===== src/rtl/cdc_word_sender_pkg.sv =====
// Shared definitions for the word-crossing sender.
// State encodings and synchronizer depth.
package cdc_word_sender_pkg;

  localparam int CDC_SYNC_DEPTH = 2;
  localparam int DEFAULT_RESYNC_CYCLES = CDC_SYNC_DEPTH + 1;

  typedef enum logic [1:0] {
    ST_RESYNC   = 2'd0,
    ST_IDLE     = 2'd1,
    ST_WAIT_ACK = 2'd2
  } state_e;

endpackage


===== src/rtl/cdc_synchronizer.sv =====
// Multi-flop level synchronizer for a single asynchronous bit.
// Flops carry no reset so the chain settles on the live input level.
module cdc_synchronizer
  import cdc_word_sender_pkg::*;
#(
  parameter int STAGES = CDC_SYNC_DEPTH
) (
  input  logic clock,
  input  logic d,
  output logic q
);

  logic [STAGES-1:0] sync_q;
  logic [STAGES-1:0] sync_d;

  always_comb begin
    sync_d = {sync_q[STAGES-2:0], d};
  end

  always_ff @(posedge clock) begin
    sync_q <= sync_d;
  end

  assign q = sync_q[STAGES-1];

endmodule


===== src/rtl/cdc_word_sender.sv =====
// Transmit end of the two-phase toggle req/ack word crossing.
// Holds each word on a flop until the destination echoes the request.
module cdc_word_sender
  import cdc_word_sender_pkg::*;
#(
  parameter int WORD_WIDTH    = 32,
  parameter int RESYNC_CYCLES = DEFAULT_RESYNC_CYCLES
) (
  input  logic                  clock,
  input  logic                  reset,
  input  logic [WORD_WIDTH-1:0] data_in,
  input  logic                  data_in_valid,
  output logic                  data_in_ready,
  output logic [WORD_WIDTH-1:0] cdc_data_out,
  output logic                  cdc_req_out,
  input  logic                  cdc_ack_in,
  output logic                  transfer_done
);

  localparam int CNT_W =
    (RESYNC_CYCLES > 2) ? $clog2(RESYNC_CYCLES) : 1;
  localparam logic [CNT_W-1:0] CNT_LAST =
    CNT_W'(RESYNC_CYCLES - 1);

  state_e                  state_q, state_d;
  logic [CNT_W-1:0]        cnt_q, cnt_d;
  logic [WORD_WIDTH-1:0]   data_q, data_d;
  logic                    req_q, req_d;
  logic                    done_q, done_d;
  logic                    ack_sync;

  cdc_synchronizer #(
    .STAGES(CDC_SYNC_DEPTH)
  ) u_ack_sync (
    .clock(clock),
    .d    (cdc_ack_in),
    .q    (ack_sync)
  );

  always_comb begin
    state_d = state_q;
    cnt_d   = cnt_q;
    data_d  = data_q;
    req_d   = req_q;
    done_d  = 1'b0;
    unique case (state_q)
      ST_RESYNC: begin
        // track the ack level so the first toggle is a real one
        req_d = ack_sync;
        cnt_d = cnt_q + CNT_W'(1);
        if (cnt_q == CNT_LAST) begin
          state_d = ST_IDLE;
        end
      end
      ST_IDLE: begin
        if (data_in_valid) begin
          data_d  = data_in;
          req_d   = ~req_q;
          state_d = ST_WAIT_ACK;
        end
      end
      ST_WAIT_ACK: begin
        if (ack_sync == req_q) begin
          state_d = ST_IDLE;
          done_d  = 1'b1;
        end
      end
      default: begin
        state_d = ST_RESYNC;
      end
    endcase
  end

  always_ff @(posedge clock) begin
    if (reset) begin
      state_q <= ST_RESYNC;
      cnt_q   <= '0;
      data_q  <= '0;
      req_q   <= ack_sync;
      done_q  <= 1'b0;
    end else begin
      state_q <= state_d;
      cnt_q   <= cnt_d;
      data_q  <= data_d;
      req_q   <= req_d;
      done_q  <= done_d;
    end
  end

  assign data_in_ready = (state_q == ST_IDLE);
  assign cdc_data_out  = data_q;
  assign cdc_req_out   = req_q;
  assign transfer_done = done_q;

endmodule


===== config.mk =====
export PLATFORM = ihp-sg13g2
export DESIGN_NAME = cdc_word_sender
export DESIGN_NICKNAME = d
export VERILOG_FILES = /design/src/rtl/cdc_word_sender_pkg.sv /design/src/rtl/cdc_synchronizer.sv /design/src/rtl/cdc_word_sender.sv
export SDC_FILE = /design/constraint.sdc
export NUM_CORES = 1
export LEC_CHECK = 0
export BUFFER_PORTS_ARGS = -buffer_cell sg13g2_buf_2
export CORE_MARGIN = 20
export CORE_UTILIZATION = 50
export CTS_CLUSTER_DIAMETER = 40
export DETAILED_ROUTE_END_ITERATION = 7
export HOLD_SLACK_MARGIN = 0.03
export PLACE_DENSITY_LB_ADDON = 0.08
export SLEW_MARGIN = 20
export SYNTH_ARGS = -nofsm -noshare
export SYNTH_HDL_FRONTEND = slang
export SYNTH_HIERARCHICAL = 1
export SYNTH_SLANG_ARGS = --single-unit

===== constraint.sdc =====
create_clock -name clock -period 0.95 [get_ports clock]
set_input_delay 0 -clock clock [delete_from_list [all_inputs] [get_ports clock]]
set_output_delay 0 -clock clock [all_outputs]
set_load 0.005 [all_outputs]

=== Yosys cells after proc, flatten, opt, wreduce, memory -nomap -nowiden ===
Index checks and enable logic that the tools add are counted.

* Bits in registers: 40
* Bits of input ports: 36
* Output and inout port bits: 35
* Logic and storage cells: 31

* $add $sub $neg: 1
* Equality and inequality tests: 8
* Muxes and demuxes: 8
* Bitwise operators: 2
* Reductions and logical operators: 6

{| class="wikitable"
|+ Operators with widths
! kind !! number
|-
| two-way mux 2 bit || 3
|-
| != test 2 bit (second input constant) || 3
|-
| one-hot mux 2 bit (3 select lines) || 1
|-
| == test 2 bit (second input constant) || 2
|-
| AND reduction 2 bit || 2
|-
| two-way mux 1 bit || 3
|-
| != test 3 bit (second input constant) || 1
|-
| AND reduction 3 bit || 1
|-
| nonzero test 3 bit || 1
|-
| adder 2 x 1 -> 2 bit (second input constant) || 1
|-
| == test 2 x 1 -> 1 bit (second input constant) || 1
|-
| logical NOT 2 bit || 1
|-
| inverter 1 bit || 2
|-
| one-hot mux 1 bit (2 select lines) || 1
|-
| OR reduction 2 bit || 1
|-
| == test 1 bit || 1
|}

=== Logic depth before layout (Yosys ltp) ===
Gate-level depths: netlist of the first run.

* Word-level depth: 4
* Gate-level depth with buffers: 5
* Depth with buffers taken out: 3

=== Modules after synthesis ===
Netlist of the first run, hierarchy kept.

{| class="wikitable"
|+ By module, submodules not included
! module !! times used !! cells each !! area an instance (µm²) !! seq. area each (µm²)
|-
| cdc_word_sender || 1 || 140 || 3,211.5 || 1,861.6
|-
| cdc_synchronizer || 1 || 3 || 105.2 || 98.0
|}

=== Least setup slack after synthesis of the first run ===
OpenSTA, ideal clock, no wires.

* Path type: register -> register
* From: register state_q[1]
* To: register data_q[10] (netlist: cdc_data_out[10])
* Setup time: 124 ps
* Data arrival time: 759 ps
* Required time: 826 ps
* Path slack: 67 ps
* Cell stages (with the launch flop): 6
* Path buffers: 2
* Period minus slack after synthesis: 883 ps
* Cells stage by stage: dfrbpq_1 -> nand3b_1 -> buf_8 -> buf_16 -> mux2_1 -> nor2b_1

* Word-level cells in the longest chain between the ends: 2

{| class="wikitable"
|+ RTL lines
! element !! line !! RTL
|-
| start, declared || cdc_word_sender.sv:25 || <nowiki>state_e state_q, state_d;</nowiki>
|-
| start signal, assigned || cdc_word_sender.sv:82 || <nowiki>state_q <= state_d;</nowiki>
|-
| == test 2 x 1 -> 1 bit || cdc_word_sender.sv:46 || <nowiki>unique case (state_q)</nowiki>
|-
| AND reduction 2 bit (no source line) || -- ||
|-
| end signal, assigned || cdc_word_sender.sv:84 || <nowiki>data_q <= data_d;</nowiki>
|-
| end, declared || cdc_word_sender.sv:27 || <nowiki>logic [WORD_WIDTH-1:0] data_q, data_d;</nowiki>
|}

Every way passes these cells.
A chain may end at the register's enable or synchronous reset.

=== Worst setup path after layout of the first run ===
* From: register state_q[1]
* To: register data_q[28] (netlist: cdc_data_out[28])

Same word-level chain as after synthesis.

==> results.md, run 1 <==
* Hold crit path type: input port to flop
* Routed vias at 1337
* Initial Util at 0.5408
* Switching Share at 0.1608
* Vias in the first global route at around 1.4k
* Synth cell count leaders: dfrbpq_1, nor2b_1, mux2_1
* R2R Setup Slk at 0.04 ns
* Cell Area, Placed at roughly 4200 µm²
* Final setup vio count at 0
* Nets@finish at 321
* VDD IR max at approximately 6.3 mV
* Largest net degree at the start of global routing at 9
* Area of the multi-input gates at about 1200 µm²
* Internal power at roughly 0.0032 W
* Die Y at 121.4 µm
* Yosys top cell by area: dfrbpq_1
* IO buf count at 70
* Mapped Cells at approximately 140
* CTS tree: done
* Initial drt markers at 65
* Main synth FF type: dfrbpq_1
* Post-route cell area at 4663 µm²
* Flop pwr share at 0.650
* Initial antenna violation count at 0
* Overflow after GRT at 0
* CP max stage cell: dfrbpq_1
* Post-synth top area share at 0.5908
* First-pass GRT wire length at around 9.5 mm
* Max Fanout on Critical Path at 6
* Num ports at 71
* Most common cell in the netlist: dfrbpq_1
* Synth top area cells: dfrbpq_1, mux2_1, nor2b_1
* Clk pwr share at 0.178
* Total GRT Usage at 0.06156
* Ant. Diodes at 0
* FP Rows at 20
* Detailed Place HPWL at around 5.2 mm
* P_sw at between 0.0006 and 0.0007 W
* Synthesized cell area at approximately 3300 µm²
* FILL cells at ~250
* Cts bufs inserted at 9
* Slew margin rel. at 0.9314
* Worst setup EP type: flop
* Worst Path Required at about 1.1 ns
* Achievable Freq at roughly 1100 MHz
* Setup crit start: state_q[1]
* Root buffer cell: buf_4
* Worst-Margin Slew at roughly 0.17 ns
* Yosys Warn Count at 4
* Final period utilization at 0.9560
* Worst Path Arrival at between 1 and 1.5 ns
* # Taps at 0
* Hold_sp: data_in[18]
* Final GP Congestion at roughly 0.53
* Crit start category: flop
* Via density at about 4.7
* CTS sink cnt at 40
* Total negative slack at 0 ns
* WL final at 6.582 mm
* Comb pwr share at 0.172
* WL per Instance at about 23 µm
* Period minus WS final at between 0.9 and 1 ns
* CP Cell Sequence: nand3b_1, buf_4, buf_8, buf_2, mux2_1, nor2b_2
* Worst hold slack at around 0.043 ns
* Die ar. at ~15000 µm²
* Clock transition at path regs at ~0.040 ns
* LEAKAGE at 128.5 nW
* Status: finished clean
* Setup CP Type: flop to flop
* H-tree levels at 3
* # DRC at 0
* Core Area at 6133 µm²
* Max-fanout violation count at 0
* Slew Viols, Final at 0
* Share of cells above drive strength 1 at 0.3357
* FF/Latch Area at slightly below 2000 µm²
* Register area share after synthesis at 0.5908
* Clock Skew at 0.002744 ns
* Max Cap Viol at 0
* Crit-path max cell delay at approximately 0.18 ns
* Synth Register Bits at 40
* Fin. Hold Viols at 0
* First-pass DRT Iterations at 4
* Worst-Skew Late Latency at roughly 0.22 ns
* P&R area growth vs syn at 40.59%
* PwrDens at 824.9 nW/µm²
* Clock Tree Buf Depth at 2
* Chip width at about 120 µm
* Reg-to-Reg Start: state_q[1]
* Avg Synthesized Cell Area at between 20 and 25 µm²
* Post-synth cell types at 20
* Post-route ant nets at 0
## cell families after synthesis
family                    Yosys count  synth area share
muxes                              32            0.1751
DFF                                40            0.5908
buffers and inverters              12           0.06400
AOI/OAI and AO/OA                   8           0.02626
other                               2          0.004376
xor gates and xnor gates            2          0.008753
and+or+nand+nor                    47            0.1307
## layout make-up
type,instances,share of cell area
sequential,40,0.4202
multi-input combinational,89,0.2471
timing repair buffer,102,0.2389
tie,40,0.06226
clock buffer,9,0.02802
inverter,3,0.003502
## metrics by stage
| step | instances | utilization | setup slack [ns] | power [W] |
|---|---|---|---|---|
| after floorplan | 181 | - | 0.06675 | 0.002931 |
| after global placement | 257 | 0.6799 | 0.07768 | 0.003052 |
| after detailed placement | 257 | 0.6799 | 0.04373 | 0.003077 |
| after CTS | 270 | 0.7118 | 0.02468 | 0.003779 |
| after global routing | 283 | 0.7604 | -0.005877 | 0.003992 |
| final | 283 | 0.7604 | 0.04182 | 0.003846 |
## layout by cell type, fill, tap and decap left out
| master | Yosys | final |
|---|---|---|
| a21o_1 | 1 | 1 |
| a21oi_1 | 3 | 3 |
| a221oi_1 | 2 | 2 |
| buf_1 | 5 | 10 |
| buf_16 | 3 | 1 |
| buf_2 | 0 | 72 |
| buf_4 | 0 | 11 |
| buf_8 | 1 | 5 |
| dfrbpq_1 | 40 | 40 |
| dlygate4sd3_1 | 0 | 12 |
| inv_1 | 3 | 3 |
| mux2_1 | 32 | 32 |
| nand2_1 | 1 | 1 |
| nand2b_1 | 1 | 1 |
| nand3b_1 | 4 | 4 |
| nor2_1 | 3 | 3 |
| nor2b_1 | 34 | 28 |
| nor2b_2 | 0 | 6 |
| nor3_1 | 1 | 1 |
| o21ai_1 | 2 | 2 |
| or2_1 | 3 | 3 |
| tiehi | 2 | 40 |
| xnor2_1 | 1 | 1 |
| xor2_1 | 1 | 1 |
## power groups by stage
| stage | sequential, W | clock, W | combinational [W] |
|---|---|---|---|
| floorplan | 0.00252 | 0 | 0.000411 |
| detailed placement | 0.00253 | 0 | 0.000548 |
| finish | 0.00250 | 0.000685 | 0.000660 |
| CTS | 0.00250 | 0.000714 | 0.000563 |
| global placement | 0.00252 | 0 | 0.000532 |
| global route | 0.00251 | 0.000773 | 0.000712 |
## sequential cells by signal (all words and copies together) (netlist names)
| name | cells |
|---|---|
| cnt_q | 2 |
| cdc_data_out | 32 |
| transfer_done | 1 |
| cdc_req_out | 1 |
| u_ack_sync/sync_q | 2 |
| state_q | 2 |
## routing by layer
layer	wire, µm	vias to the layer above	track usage
Metal4	106	0	0
Metal1	-	746	-
Metal5	0	-	0
Metal3	2485	24	0.08200
Metal2	3990	567	0.1761
## worst paths after layout
check                          to  cells after the start
max reg2reg      cdc_data_out[28]                      6
max              cdc_data_out[28]                      6
min reg2reg  u_ack_sync/sync_q[1]                      0
min              cdc_data_out[18]                      3
## worst max-delay path: cells and delay by family, from the launching register on
| kind | cells | cell delay, ns |
|---|---|---|
| muxes | 1 | 0.14 |
| DFF | 1 | 0.18 |
| buffers and inverters | 3 | 0.28 |
| and+or+nand+nor | 2 | 0.19 |
## repair_timing
item,in CTS,in global routing
setup buffers,0,5
endpoints found under the hold margin,5,8
setup endpoints to repair,0,18
hold buffers,4,8
gates resized for setup,0,18
(Power assumes the default switching activity.)
==> run 2, diff against run 1 <==
--- a/config.mk
+++ b/config.mk
@@ -6,9 +6,11 @@
 export NUM_CORES = 1
 export LEC_CHECK = 0
 export BUFFER_PORTS_ARGS = -buffer_cell sg13g2_buf_2
-export CORE_MARGIN = 20
-export CORE_UTILIZATION = 50
+export CELL_PAD_IN_SITES_DETAIL_PLACEMENT = 1
+export CELL_PAD_IN_SITES_GLOBAL_PLACEMENT = 2
+export CORE_UTILIZATION = 34
 export CTS_CLUSTER_DIAMETER = 40
+export CTS_CLUSTER_SIZE = 6
 export DETAILED_ROUTE_END_ITERATION = 7
 export HOLD_SLACK_MARGIN = 0.03
 export PLACE_DENSITY_LB_ADDON = 0.08
==> results.md, run 2 (synthesis gave the netlist of run 1 again) <==
* FP Rows at 25 (+25%)
* Slew margin rel. at 0.9298 (-0.001667)
* Worst-Skew Late Latency at 0.22 ns (about the same)
* Detailed Place HPWL at 5.044 mm (-3.0%)
* Top delay family on crit path: buffers and inverters
* FF/Latch Area at 1960 µm² (unchanged)
* CP Cell Sequence: nand3b_1, buf_4, buf_8, buf_8, mux2_1, nor2b_1
* Worst Path Required at 1.05 ns (about the same)
* Max Cap Viol at 0 (unchanged)
* Ant. Diodes at 0 (unchanged)
* Max reg flops at 32 (unchanged)
* Clock transition at path regs at 0.04 ns (about the same)
* Area of the multi-input gates at 1134 µm² (-1.6%)
* Setup CP Type: flop to flop
* Crit start category: flop
* Vias in the first global route at 1539 (+10%)
* Final GP Congestion at 0.5200 (-2.2%)
* CP max stage cell: dfrbpq_1
* Worst Path Arrival at 0.99 ns (-0.02 ns)
* Status: finished clean
* Via density at 4.486 (-5.0%)
* Clock Skew at 0.003743 ns (+0.0009997 ns)
* PwrDens at 811.9 nW/µm² (-1.6%)
* Nets@finish at 332 (+3.4%)
* Slew Viols, Final at 0 (unchanged)
* Most common cell after layout, fill and taps aside: buf_2
* Fin. Hold Viols at 0 (unchanged)
* Most frequent cells in the layout: buf_2, dfrbpq_1, tiehi
* PnR worst setup slack at 0.05128 ns (+0.009463 ns)
* H-tree levels at 3 (unchanged)
* Worst-Margin Slew at 0.1761 ns (+0.004180 ns)
* Worst hold slack at 0.04126 ns (-0.001662 ns)
* Hold_sp: data_in[24]
* Total GRT Usage at 0.05080 (-0.01076)
* Initial antenna violation count at 0 (unchanged)
* Post-route cell area at 4765 µm² (+2.2%)
* Worst Path Buf+Inv at 3 (unchanged)
* Cts bufs inserted at 9 (unchanged)
* Clock Tree Buf Depth at 2 (unchanged)
* Cell Area, Placed at 4184 µm² (+0.35%)
* Num ports at 71 (unchanged)
* CTS tree: done
* Initial Util at 0.3567 (-0.1841)
* Crit-path max cell delay at 0.18 ns (about the same)
* First-pass DRT Iterations at 4 (unchanged)
* Hold crit path type: input port to flop
* LEAKAGE at 287.0 nW (+120%)
* Die Y at 133.8 µm (+10%)
* Final setup vio count at 0 (unchanged)
* Max-fanout violation count at 0 (unchanged)
* Root buffer cell: buf_4
* Reg-to-Reg Start: state_q[1]
* WL per Instance at 21.55 µm (-7.3%)
* Worst setup EP type: flop
* Largest net degree at the start of global routing at 9 (unchanged)
* Crit-path most repeated cell: buf_8
* # Taps at 0 (unchanged)
* Setup crit start: state_q[1]
* Initial drt markers at 61 (-6.2%)
* IO buf count at 70 (unchanged)
* Final period utilization at 0.9460 (-0.009961)
* First-pass GRT wire length at 9.792 mm (+2.7%)
* P&R area growth vs syn at 43.65%
* Post-route ant nets at 0 (unchanged)
* Period minus WS final at 0.8987 ns (-0.009463 ns)
* Max Fanout on Critical Path at 8 (+2)
* Pre-CTS setup slack at 0.04749 ns (+0.003757 ns)
* Share of cells above drive strength 1 at 0.3061 (-0.02957)
* WL final at 6.337 mm (-3.7%)
* # DRC at 0 (unchanged)
* Chip width at 133.8 µm (+10%)
* Routed vias at 1319 (-1.3%)
* FILL cells at 628 (+150%)
* CTS sink cnt at 40 (unchanged)
* Die ar. at 17890 µm² (+21%)
* Core Area at 9299 µm² (+52%)
* Overflow after GRT at 0 (unchanged)
* Achievable Freq at 1113 MHz (+1.1%)
* VDD IR max at 7.357 mV (+17%)
## run 2: cell types whose count changed in the layout (fill, tap and decap cells not counted)
cell / before / now
buf_1: 10 / 16
nor2b_1: 28 / 33
dlygate4sd3_1: 12 / 17
nor2b_2: 6 / 1
buf_4: 11 / 10
buf_2: 72 / 73
## run 2: area by class of cell
cell class / instances / share of cell area
Multi-Input combinational cell: 89 / 0.2380
Sequential cell: 40 / 0.4113
Clock buffer: 9 / 0.02742
Tie cell: 40 / 0.06093
Timing Repair Buffer: 113 / 0.2589
Inverter: 3 / 0.003427
## run 2: path summary, 6_finish.rpt
check	to	slack, ns	cells after the start
worst max-delay path	cdc_data_out[11]	0.05	6
worst max register to register	cdc_data_out[11]	0.05	6
worst min-delay path	cdc_data_out[24]	0.04	3
worst min register to register	u_ack_sync/sync_q[1]	0.20	0
## run 2: what timing repair did
| item | in CTS | in global routing |
|---|---|---|
| hold buffers | 12 | 5 |
| setup endpoints to repair | 0 | 22 |
| gates resized for setup | 0 | 12 |
| hold endpoints to repair | 12 | 5 |
| setup buffers | 0 | 10 |
## run 2: worst min-delay path, stage by stage
cell	delay [ns]
buf_2	0.06
mux2_1	0.11
nor2b_1	0.07
## run 2: per-layer routing
metal   vias to the layer above  global-route usage  wire (µm)
Metal1                      773                   -          -
Metal4                        0                   0          0
Metal2                      546              0.1209       3433
Metal5                        -                   0          0
Metal3                        0             0.08611       2903
## run 2: metrics by stage
stage | total power [W] | setup TNS [ns] | instances | utilization
2_1_floorplan | 0.002931 | 0 | 181 | -
3_3_place_gp | 0.003080 | 0 | 258 | 0.4500
3_5_place_dp | 0.003081 | 0 | 258 | 0.4500
4_1_cts | 0.003828 | 0 | 279 | 0.4851
5_1_grt | 0.004050 | -0.01825 | 294 | 0.5124
6_report | 0.003868 | 0 | 294 | 0.5124
## run 2: power breakdown
| group | switching, W | internal [W] |
|---|---|---|
| clock | 0.000361 | 0.000347 |
| sequential | 0.0000480 | 0.00245 |
| combinational | 0.000221 | 0.000441 |
| total | 0.000630 | 0.00324 |
==> run 3, diff against run 2 <==
--- a/config.mk
+++ b/config.mk
@@ -12,8 +12,9 @@
 export CTS_CLUSTER_DIAMETER = 40
 export CTS_CLUSTER_SIZE = 6
 export DETAILED_ROUTE_END_ITERATION = 7
-export HOLD_SLACK_MARGIN = 0.03
+export MAX_ROUTING_LAYER = Metal4
 export PLACE_DENSITY_LB_ADDON = 0.08
+export RECOVER_POWER = 25
 export SLEW_MARGIN = 20
 export SYNTH_ARGS = -nofsm -noshare
 export SYNTH_HDL_FRONTEND = slang
==> results.md, run 3 (synthesis gave the netlist of run 1 again) <==
* Period minus WS final at 0.8957 ns (-0.003038 ns)
* DRT Metal2 WL at 3.298 mm (-3.9%)
* Max Fanout on Critical Path at 7 (-1)
* Most common cell after layout, fill and taps aside: buf_2
* Most frequent cells in the layout: buf_2, dfrbpq_1, tiehi
* Initial antenna violation count at 0 (unchanged)
* Crit-path most repeated cell: buf_4
* Worst Path Required at 1.04 ns (about the same)
* VDD IR max at 7.656 mV (+4.1%)
* Post-route ant nets at 0 (unchanged)
* Clock transition at path regs at 0.04 ns (about the same)
* Area of the multi-input gates at 1134 µm² (unchanged)
* Hold path cells at 3 (unchanged)
* Max-fanout violation count at 0 (unchanged)
* Routed Metal4 length at 21 µm (+21 µm)
* Crit start category: flop
* Final period utilization at 0.9428 (-0.003198)
* R2R Setup Slk at 0.05 ns (about the same)
* WL final at 6.201 mm (-2.1%)
* Worst-Margin Slew at 0.1749 ns (-0.001159 ns)
* Num ports at 71 (unchanged)
* Fin. Hold Viols at 0 (unchanged)
* CTS tree: done
* # DRC at 0 (unchanged)
* Total negative slack at 0 ns (unchanged)
* Hold_sp: data_in[26]
* Via density at 4.536 (+1.1%)
* Crit-path max cell delay at 0.18 ns (about the same)
* H-tree levels at 3 (unchanged)
* Initial Util at 0.3567 (unchanged)
* Ant. Diodes at 0 (unchanged)
* Vias in the first global route at 1505 (-2.2%)
* Max Cap Viol at 0 (unchanged)
* Final setup vio count at 0 (unchanged)
* Cell Area, Placed at 4184 µm² (unchanged)
* Core Area at 9299 µm² (unchanged)
* Worst Path Arrival at 0.99 ns (about the same)
* # Taps at 0 (unchanged)
* R2r endpoint: cdc_data_out[19]
* P&R area growth vs syn at 34.85%
* Root buffer cell: buf_4
* Slew margin rel. at 0.9302 (about the same)
* Reg-to-Reg Start: state_q[1]
* Die Y at 133.8 µm (unchanged)
* Worst Path Buf+Inv at 3 (unchanged)
* Overflow after GRT at 0 (unchanged)
* WL per Instance at 22.31 µm (+3.5%)
* Chip width at 133.8 µm (unchanged)
* LEAKAGE at 300.0 nW (+4.6%)
* Worst r2r path cells at 6 (unchanged)
* Max reg flops at 32 (unchanged)
* Initial drt markers at 62 (+1.6%)
* Worst setup EP type: flop
* Nets@finish at 316 (-4.8%)
* CTS sink cnt at 40 (unchanged)
* PwrDens at 853.5 nW/µm² (+5.1%)
* Clock Tree Buf Depth at 2 (unchanged)
* Worst hold endpoint: cdc_data_out[26]
* FILL cells at 643 (+2.4%)
* Die ar. at 17890 µm² (unchanged)
* Largest net degree at the start of global routing at 9 (unchanged)
* First-pass GRT wire length at 9.684 mm (-1.1%)
* Top delay family on crit path: buffers and inverters
* Status: finished clean
* Setup CP Type: flop to flop
* Worst-Skew Late Latency at 0.22 ns (about the same)
* WL Metal3 at 2.881 mm (-0.76%)
* Hold crit path type: input port to flop
* Total GRT Usage at 0.07014 (+0.01935)
* Slew Viols, Final at 0 (unchanged)
* Post-route cell area at 4473 µm² (-6.1%)
* Final GP Congestion at 0.6476 (+25%)
* First-pass DRT Iterations at 4 (unchanged)
* CP max stage cell: dfrbpq_1
* Achievable Freq at 1116 MHz (+0.34%)
* CP Cell Sequence: nand3b_1, buf_4, buf_8, buf_4, mux2_1, nor2b_1
* FF/Latch Area at 1960 µm² (unchanged)
* FP Rows at 25 (unchanged)
* IO buf count at 70 (unchanged)
* Detailed Place HPWL at 5.044 mm (unchanged)
* Clock Skew at 0.004004 ns (+0.0002603 ns)
* Cts bufs inserted at 9 (unchanged)
* Routed vias at 1261 (-4.4%)
* Share of cells above drive strength 1 at 0.2626 (-0.04353)
==> run 3: cell count changes in the layout (fill, tap and decap cells not counted) <==
cell / before / now
buf_2: 73 / 56
buf_1: 16 / 32
dlygate4sd3_1: 17 / 2
buf_4: 10 / 11
buf_8: 5 / 4
==> run 3: power by group <==
group,internal (W),switching [W],total (W)
logic,0.000394,0.000216,0.000610
clock network,0.000347,0.000362,0.000710
registers,0.00245,0.0000473,0.00250
==> run 3: worst max-delay path by stage <==
stage,startpoint,to,slack (ns),depth (start not counted)
global placement,state_q[1],cdc_data_out[6],0.07,5
finish,state_q[1],cdc_data_out[19],0.05,6
detailed placement,state_q[1],cdc_data_out[6],0.05,5
global route,state_q[1],cdc_data_out[8],-0.007,6
floorplan,state_q[1],cdc_data_out[10],0.07,5
CTS,state_q[1],cdc_data_out[9],0.03,5
==> run 3: layout make-up <==
class / count / share of cell area
flip-flops and latches: 40 / 0.4381
multi-input cells: 89 / 0.2535
repair buffers: 97 / 0.2105
tie cells: 40 / 0.06491
clock buffers: 9 / 0.02921
inverters: 3 / 0.003651
==> run 3: per-layer routing <==
metal,vias up,share of wire,global-route usage
Metal3,6,0.46,0.08571
Metal2,515,0.53,0.1198
Metal5,-,0,-
Metal4,0,0.0034,0
Metal1,740,-,-
==> run 3: worst register-to-register path, stage delays in order (launching register included) <==
cell	delay [ns]
dfrbpq_1	0.18
nand3b_1	0.10
buf_4	0.10
buf_8	0.08
buf_4	0.09
mux2_1	0.13
nor2b_1	0.09
==> run 3: what timing repair did <==
action	4_1_cts	5_1_grt
gates resized for setup	0	10
setup buffers	0	9
endpoints found under the hold margin	2	0
hold buffers	2	0
endpoints found under the setup margin	0	22
==> run 3: through the flow <==
step | power (W) | hold WS (ns) | utilization | setup slack, ns | cells
after floorplan | 0.002931 | 0.03223 | - | 0.06675 | 181
after global placement | 0.003080 | 0.09206 | 0.4500 | 0.06980 | 258
after detailed placement | 0.003081 | 0.09137 | 0.4500 | 0.04749 | 258
after CTS | 0.003803 | 0.02235 | 0.4675 | 0.02739 | 269
after global routing | 0.003996 | 0.01251 | 0.4810 | -0.007441 | 278
final | 0.003817 | 0.03366 | 0.4810 | 0.05432 | 278
